File: src/rtl/desc_word_sender.sv
// Descriptor-load transmitter: packs 8-bit descriptor pixels into 32-bit words
// and hands them to the NCC array through a small word FIFO with ready/ack.
module desc_word_sender #(
  parameter int unsigned NUM_PIXELS = 256,
  parameter int unsigned FIFO_DEPTH = 2,
  localparam int unsigned NUM_WORDS = NUM_PIXELS / 4,
  localparam int unsigned WC_W      = (NUM_WORDS > 1) ? $clog2(NUM_WORDS) : 1
) (
  input  logic            clk,
  input  logic            rst,
  input  logic            start,
  input  logic [7:0]      pix_in,
  input  logic            pix_valid,
  output logic            pix_ready,
  output logic [31:0]     desc_data_out,
  output logic            desc_data_ready,
  input  logic            desc_data_ack,
  output logic            busy,
  output logic            desc_done,
  output logic [WC_W-1:0] word_count
);

  localparam int unsigned PTR_W = (FIFO_DEPTH > 1) ? $clog2(FIFO_DEPTH) : 1;
  localparam int unsigned CNT_W = $clog2(FIFO_DEPTH + 1);
  localparam logic [WC_W-1:0]  LAST_WORD = WC_W'(NUM_WORDS - 1);
  localparam logic [PTR_W-1:0] LAST_PTR  = PTR_W'(FIFO_DEPTH - 1);
  localparam logic [CNT_W-1:0] FULL_CNT  = CNT_W'(FIFO_DEPTH);

  typedef enum logic [1:0] {IDLE, PACK, DRAIN, DONE} state_t;

  state_t           state_q, state_d;
  logic [1:0]       lane_q, lane_d;
  logic [23:0]      pack_q, pack_d;      // lanes 0-2; lane 3 goes straight to the FIFO
  logic [WC_W-1:0]  pushed_q, pushed_d;  // pixel counter in word units (lane_q holds the low bits)
  logic [WC_W-1:0]  acked_q, acked_d;
  logic [31:0]      mem_q [FIFO_DEPTH];
  logic [31:0]      mem_d [FIFO_DEPTH];
  logic [PTR_W-1:0] wr_ptr_q, wr_ptr_d;
  logic [PTR_W-1:0] rd_ptr_q, rd_ptr_d;
  logic [CNT_W-1:0] cnt_q, cnt_d;
  logic [31:0]      last_q, last_d;

  logic fifo_empty, fifo_full, pop, accept, push;

  assign fifo_empty = (cnt_q == '0);
  assign fifo_full  = (cnt_q == FULL_CNT);
  assign pop        = ~fifo_empty & desc_data_ack;
  assign pix_ready  = (state_q == PACK) & ((lane_q != 2'd3) | ~fifo_full | pop);
  assign accept     = pix_valid & pix_ready;
  assign push       = accept & (lane_q == 2'd3);

  // Last popped word is shown while the FIFO is empty so the bus never shows stale slots.
  assign desc_data_out   = fifo_empty ? last_q : mem_q[rd_ptr_q];
  assign desc_data_ready = ~fifo_empty;
  assign busy            = (state_q != IDLE);
  assign desc_done       = (state_q == DONE);
  assign word_count      = acked_q;

  always_comb begin
    state_d  = state_q;
    lane_d   = lane_q;
    pack_d   = pack_q;
    pushed_d = pushed_q;
    acked_d  = acked_q;
    mem_d    = mem_q;
    wr_ptr_d = wr_ptr_q;
    rd_ptr_d = rd_ptr_q;
    cnt_d    = cnt_q;
    last_d   = last_q;

    unique case (state_q)
      IDLE: begin
        if (start) begin
          state_d  = PACK;
          lane_d   = '0;
          pushed_d = '0;
          acked_d  = '0;
        end
      end
      PACK: begin
        if (push && (pushed_q == LAST_WORD)) state_d = DRAIN;
      end
      DRAIN: begin
        if (pop && (acked_q == LAST_WORD)) state_d = DONE;
      end
      DONE: state_d = IDLE;
      default: state_d = IDLE;
    endcase

    if (accept) begin
      lane_d = lane_q + 2'd1;
      unique case (lane_q)
        2'd0: pack_d[23:16] = pix_in;
        2'd1: pack_d[15:8]  = pix_in;
        2'd2: pack_d[7:0]   = pix_in;
        default: begin
          mem_d[wr_ptr_q] = {pack_q, pix_in};
          wr_ptr_d        = (wr_ptr_q == LAST_PTR) ? '0 : wr_ptr_q + PTR_W'(1);
          pushed_d        = (pushed_q == LAST_WORD) ? '0 : pushed_q + WC_W'(1);
        end
      endcase
    end

    if (pop) begin
      last_d   = mem_q[rd_ptr_q];
      rd_ptr_d = (rd_ptr_q == LAST_PTR) ? '0 : rd_ptr_q + PTR_W'(1);
      acked_d  = (acked_q == LAST_WORD) ? '0 : acked_q + WC_W'(1);
    end

    unique case ({push, pop})
      2'b10:   cnt_d = cnt_q + CNT_W'(1);
      2'b01:   cnt_d = cnt_q - CNT_W'(1);
      default: cnt_d = cnt_q;
    endcase
  end

  always_ff @(posedge clk or negedge rst) begin
    if (!rst) begin
      state_q  <= IDLE;
      lane_q   <= '0;
      pack_q   <= '0;
      pushed_q <= '0;
      acked_q  <= '0;
      for (int unsigned i = 0; i < FIFO_DEPTH; i++) mem_q[i] <= '0;
      wr_ptr_q <= '0;
      rd_ptr_q <= '0;
      cnt_q    <= '0;
      last_q   <= '0;
    end else begin
      state_q  <= state_d;
      lane_q   <= lane_d;
      pack_q   <= pack_d;
      pushed_q <= pushed_d;
      acked_q  <= acked_d;
      mem_q    <= mem_d;
      wr_ptr_q <= wr_ptr_d;
      rd_ptr_q <= rd_ptr_d;
      cnt_q    <= cnt_d;
      last_q   <= last_d;
    end
  end

endmodule

File: config.mk
export PLATFORM = asap7
export DESIGN_NAME = desc_word_sender
export DESIGN_NICKNAME = d
export VERILOG_FILES = /design/src/rtl/desc_word_sender.sv
export SDC_FILE = /design/constraint.sdc
export NUM_CORES = 1
export LEC_CHECK = 0
export BUFFER_PORTS_ARGS = -buffer_cell BUFx2_ASAP7_75t_R
export CELL_PAD_IN_SITES_DETAIL_PLACEMENT = 0
export CELL_PAD_IN_SITES_GLOBAL_PLACEMENT = 1
export CORE_MARGIN = 2.5
export CORE_UTILIZATION = 40
export CORNER = BC
export CTS_CLUSTER_DIAMETER = 20
export DETAILED_ROUTE_END_ITERATION = 6
export MAX_ROUTING_LAYER = M5
export PLACE_DENSITY = 0.75
export SYNTH_ARGS = -nofsm -noshare
export SYNTH_HDL_FRONTEND = slang
export SYNTH_SLANG_ARGS = --single-unit
File: constraint.sdc
# times in ps, capacitances in fF
create_clock -name clk -period 310 [get_ports clk]
set_clock_uncertainty 5 [all_clocks]
set_input_delay 62 -clock clk [delete_from_list [all_inputs] [get_ports clk]]
set_output_delay 62 -clock clk [all_outputs]
set_load 1 [all_outputs]
==> results of run 1 <==
==> layout by cell type (no fill, tap or decap), drive strengths merged, types with 2 or more instances in the layout <==
master,count
DFFASRHQN,140
TIEHI,140
BUF,108
NAND2,94
OA21,93
INV,68
AND4,66
AO21,58
AOI21,49
NOR2,39
AND3,7
OR4,6
OR3,6
AND2,5
OR5,4
OA211,4
XNOR2,4
OR2,3
AND5,3
AO32,3
OAI21,2
==> state kept, by name (all words and copies together) (netlist names) <==
register,cells
cnt_q,2
lane_q,2
last_q,32
mem_q,64
pack_q,24
pushed_q,6
rd_ptr_q,1
state_q,2
word_count,6
wr_ptr_q,1
==> cells in the mapped netlist, types with 2 or more instances <==
cell / n
DFFASRHQNx1: 140
NAND2x1: 94
OA21x2: 93
AND4x1: 66
INVx1: 59
AOI21x1: 49
AO21x1: 46
BUFx2: 44
NOR2x1: 39
AO21x2: 12
BUFx3: 8
AND3x1: 7
BUFx6f: 6
AND2x2: 5
OR4x1: 5
OA211x2: 4
OR3x1: 4
OR5x1: 4
XNOR2x2: 4
AND5x1: 3
AO32x1: 3
OR2x2: 3
OAI21x1: 2
OR3x2: 2
==> layer usage <==
metal | global-route usage [%] | share of wire (%) | vias to the layer above
M7 | - | 0 | -
M6 | - | 0 | 0
M5 | 1.20 | 2.2 | 0
M4 | 1.99 | 8.1 | 49
M3 | 11.2 | 50 | 294
M2 | 13.0 | 40 | 4043
M1 | - | - | 2662
==> logic make-up after synthesis <==
| group | after synthesis |
|---|---|
| AO/OA/AOI/OAI | 214 |
| XOR/XNOR | 4 |
| buffers and inverters | 119 |
| flip-flops | 140 |
| other | 1 |
| AND/OR/NAND/NOR | 234 |
==> power groups by stage <==
stage	sequential [W]	combinational, W	clock (W)
after global routing	0.000661	0.000779	0.000714
after detailed placement	0.000684	0.000706	0
after global placement	0.000683	0.000702	0
after CTS	0.000672	0.000708	0.000695
final	0.000658	0.000730	0.000689
after floorplan	0.000666	0.000505	0
==> final cells by class <==
class,instances,area (um2),area share (%)
multi-input combinational,452,45.0,36.7
tap,118,3.44,2.81
timing repair buffer,85,7.13,5.82
clock inverter,8,0.685,0.559
tie,140,6.12,5.00
inverter,60,2.65,2.17
clock buffer,23,4.39,3.58
sequential,140,53.1,43.3
==> path summary, 6_finish.rpt <==
path / start / endpoint / slack [ps] / cells after the start
max: cnt_q[1]$_DFFE_PN0P_ / desc_data_out[16] / 11 / 5
min: rst / last_q[26]$_DFFE_PN0P_ / 2 / 1
max reg2reg: lane_q[1]$_DFFE_PN0P_ / mem_q[30]$_DFFE_PN0P_ / 63 / 5
min reg2reg: mem_q[43]$_DFFE_PN0P_ / mem_q[43]$_DFFE_PN0P_ / 35 / 1
max in group asynchronous: rst / mem_q[35]$_DFFE_PN0P_ / 211 / 2
min in group clk: pix_in[5] / pack_q[13]$_DFFE_PN0P_ / 16 / 2
==> critical path, stage by stage (launching register included) <==
cell and delay, ps:
DFFASRHQNx1 54, NAND2x2 23, BUFx6f 23, NOR2x1 14, AO21x1 17, BUFx2 14
==> metrics by stage <==
stage,instance area [um2],worst slack [ps],std cells
finish,123,10.8,1026
global route,123,1.42,1026
CTS,122,4.25,1020
detailed placement,117,62.4,989
global placement,117,63.2,989
floorplan,112,76.3,851
==> impl_metrics.csv, run 1 <==
group,metric,value,unit
route,wl_m2,835,um
synthesis,synth-async-reset-ratio,100,%
synthesis,synth-simple-area-share,20.7,%
floorplan,die_h,21.2,um
sta,finalCriticalPeriod,299,ps
route,vias,7048,
setup_path,required,243,ps
synthesis,synth_cell_types,34,
clocking,clk_pin_slew,11,ps
floorplan,core,258,um2
sta,finalSetupViolations,0,
sta,hold_violations,0,
final_layout,layout.nets,909,
final_layout,postLayoutCoreUtil,47.5,%
clocking,clk_latency,63,ps
sta,tightest_slew,114,ps
route,wirelength,2110,um
power_and_ir_drop,p_leak,69.2,nW
sta,rsz0062_at_grt,"false",
route,wl_m3,1050,um
power_and_ir_drop,peakVddDrop,5.65,mV
power_and_ir_drop,swShare,34.0,%
setup_path,criticalPathCategory,"register to output pin",
place,port-buffer-count,54,
clocking,tritoncts,"built",
sta,drv_slew,0,
global_routing,grt_pass1_wl,3360,um
final_layout,fillers,1373,
synthesis,synth_area,106,um2
synthesis,yosys_warnings,1,
route,avgViaCountPerCell,6.87,
place,dp_hpwl,1490,um
floorplan,rows,59,
global_routing,grt_max_degree,60,
synthesis,ys_seq_elements,140,
route,first_pass_iters,3,
synthesis,synthAdderAreaFrac,0,%
route,ant_nets,0,
synthesis,synthesis.instances,712,
power_and_ir_drop,p_int,0.00137,W
synthesis,avgSynthCellArea,0.148,um2
clocking,cts_sinks,140,
synthesis,synth_area_leaders,"DFFASRHQNx1 (50%), OA21x2 (9.0%), NAND2x1 (7.8%)",
sta,max-slew-margin-rel,64.5,%
synthesis,synthFlopType,"DFFASRHQNx1",
clocking,postCtsSetupBuffers,0,
power_and_ir_drop,combPwrFrac,35.1,%
power_and_ir_drop,cellPowerDensity,17000,mW/mm2
clocking,cts_hold_buf,0,
clocking,cts_made_buffers,17,
clocking,htree_levels,4,
setup_path,arrival,232,ps
job,cap_viol_max_count,0,
final_layout,diodes,0,
clocking,cts.repair.resized,0,
power_and_ir_drop,seqPwrFrac,31.7,%
floorplan,initial_core_util,40.9,%
clocking,clockRootBuffer,"BUFx4",
clocking,cts_buffer_depth,2,
worst_hold_path,min_path_type,"input port to async pin",
synthesis,synth_compound_area_share,21.2,%
synthesis,synth.largest_area_cell,"DFFASRHQNx1",
place,routabilityCongestion,0.567,
setup_path,startpoint_type,"register",
sta,period_share,96.5,%
setup_path,path_max_fanout,37,
floorplan,die_area,451,um2
route,drc,0,
floorplan,die_w,21.2,um
synthesis,ys_seq_area_share,50.3,%
power_and_ir_drop,fin_total_pwr,0.00208,W
sta,whs,1.74,ps
setup_path,cp-end-kind,"output pin",
floorplan,io_pins,55,
synthesis,synth_xor_area_share,0.608,%
route,drt_iter0_markers,181,
route,routed-wl-m4,171,um
synthesis,synth_comb_area_leader,"compound AO/OA/AOI/OAI gates",
final_layout,syn2layout_area_growth,16.0,%
route,wl_per_cell,2.05,um
final_layout,drive_gt1_share,27.0,%
sta,finalSetupTns,0,ps
run_status,status,"complete, no violations",
global_routing,grt_pass1_vias,6261,
sta,max_clock_freq,3340,MHz
global_routing,track_usage,7.33,%
power_and_ir_drop,clkPwrFrac,33.2,%
global_routing,overflow,0,
power_and_ir_drop,netSwitchingPower,0.000707,W
synthesis,synth_top_area_share,50.3,%
Power figures use the tool's default switching activity.
==> run 2: changes to the inputs <==
- BUFFER_PORTS_ARGS: -buffer_cell BUFx2_ASAP7_75t_R -> -buffer_cell BUFx4_ASAP7_75t_R
==> impl_metrics.csv, run 2 (synthesis results as in run 1) <==
group,metric,value,unit
run_status,status,"complete, no violations",
sta,period_share,98.2,%
final_layout,drive_gt1_share,26.0,%
floorplan,initial_core_util,40.9,%
final_layout,postLayoutCoreUtil,47.8,%
floorplan,io_pins,55,
clocking,cts_sinks,140,
route,routed-wl-m4,155,um
clocking,clk_pin_slew,14,ps
route,drc,0,
route,avgViaCountPerCell,6.84,
clocking,cts_buffer_depth,2,
route,wl_m2,817,um
final_layout,diodes,0,
floorplan,die_area,451,um2
setup_path,worstPathCellList,"BUFx6f, NAND2x1, OA21x2, AO21x1, BUFx4",
global_routing,overflow,0,
job,cap_viol_max_count,0,
route,vias,6937,
power_and_ir_drop,cellPowerDensity,17200,mW/mm2
floorplan,rows,59,
sta,drv_slew,0,
setup_path,criticalPathCategory,"register to output pin",
final_layout,layout.nets,897,
route,wl_per_cell,2.02,um
clocking,cts_made_buffers,17,
global_routing,track_usage,7.13,%
place,port-buffer-count,54,
final_layout,syn2layout_area_growth,16.8,%
floorplan,die_w,21.2,um
clocking,htree_levels,4,
clocking,clockRootBuffer,"BUFx4",
setup_path,startpoint_type,"register",
worst_hold_path,min_path_type,"input port to async pin",
place,dp_hpwl,1390,um
route,ant_nets,0,
power_and_ir_drop,p_leak,70.9,nW
sta,max-slew-margin-rel,58.5,%
sta,hold_violations,0,
route,wl_m3,1020,um
sta,tightest_slew,133,ps
setup_path,r2r-end,"mem_q[61]$_DFFE_PN0P_",
setup_path,cp-end-kind,"output pin",
route,first_pass_iters,4,
route,drt_iter0_markers,175,
clocking,cts.repair.resized,0,
clocking,tritoncts,"built",
sta,max_clock_freq,3290,MHz
clocking,clk_latency,62,ps
final_layout,largestRegisters,"mem_q x64, last_q x32, pack_q x24",
sta,finalCriticalPeriod,304,ps
setup_path,r2r_start,"state_q[0]$_DFFE_PN0P_",
global_routing,grt_max_degree,73,
setup_path,arrival,237,ps
setup_path,reg2reg_slack,66,ps
final_layout,top_register,"mem_q",
final_layout,final_cell_mix,"DFFASRHQNx1 (140), TIEHIx1 (140), OA21x2 (93)",
setup_path,required,243,ps
route,wirelength,2050,um
power_and_ir_drop,peakVddDrop,5.30,mV
floorplan,core,258,um2
floorplan,die_h,21.2,um
final_layout,fillers,1364,
setup_path,r2r_cells,4,
sta,rsz0062_at_grt,"false",
sta,finalSetupTns,0,ps
setup_path,path_max_fanout,65,
place,routabilityCongestion,0.558,
setup_path,slowest_delay,43,ps
global_routing,grt_pass1_vias,6122,
global_routing,grt_pass1_wl,3250,um
sta,finalSetupViolations,0,
final_layout,largest_reg_flops,64,
setup_path,cp_slowest_cell,"DFFASRHQNx1",
[run 2: cell types whose count changed in the layout (fill, tap and decap cells not counted), sizes merged]
cell,change
BUF,-12
[run 2: cell type report]
type                    instances  area, um2  share of cell area, %
inverters                      60       2.65                   2.15
clock buffers                  23       4.55                   3.69
flip-flops and latches        140       53.1                   43.1
tie cells                     140       6.12                   4.97
clock inverters                 8      0.656                  0.532
multi-input cells             452       45.0                   36.5
repair buffers                 73       7.76                   6.29
well taps                     118       3.44                   2.79
[run 2: timing repair]
item                       4_1_cts  5_1_grt
setup endpoints to repair        0       20
setup buffers                    0        2
hold buffers                     0        0
[run 2: metrics by stage]
step / hold WS, ps / total power (W) / std cells / cell area, um2 / worst slack [ps]
finish: 5.70 / 0.00212 / 1014 / 123 / 5.66
global route: 13.1 / 0.00220 / 1014 / 123 / 1.49
CTS: 14.6 / 0.00213 / 1012 / 123 / 3.55
detailed placement: 34.6 / 0.00144 / 981 / 118 / 59.2
global placement: 34.3 / 0.00143 / 981 / 118 / 59.5
floorplan: 33.1 / 0.00117 / 851 / 112 / 76.3
[run 2: report_power, final]
group | switching, W | internal, W
Sequential | 0.0000424 | 0.000616
Combinational | 0.000369 | 0.000389
Clock | 0.000278 | 0.000423
[run 2: worst max path at each step]
stage                     slack, ps  depth (start not counted)                     to                 start
after floorplan                  76                          5      desc_data_out[10]  cnt_q[0]$_DFFE_PN0P_
after global placement           60                          6  mem_q[63]$_DFFE_PN0P_             pix_valid
after detailed placement         59                          6  mem_q[61]$_DFFE_PN0P_             pix_valid
after CTS                         4                          5      desc_data_out[14]  cnt_q[0]$_DFFE_PN0P_
after global routing              1                          5      desc_data_out[14]  cnt_q[1]$_DFFE_PN0P_
final                             6                          5      desc_data_out[14]  rd_ptr_q$_DFFE_PN0P_
[run 2: critical path: cells and delay by family (launching register included)]
kind | cells | cell delay [ps]
compound gates | 2 | 34
buf+inv | 2 | 48
flops | 1 | 43
simple gates | 1 | 25
[run 2: metal layers]
metal	part of all wire, %	global-route usage (%)
M2	40	12.4
M5	2.5	1.48
M3	50	10.9
M7	0	-
M6	0	-
M4	7.6	1.92
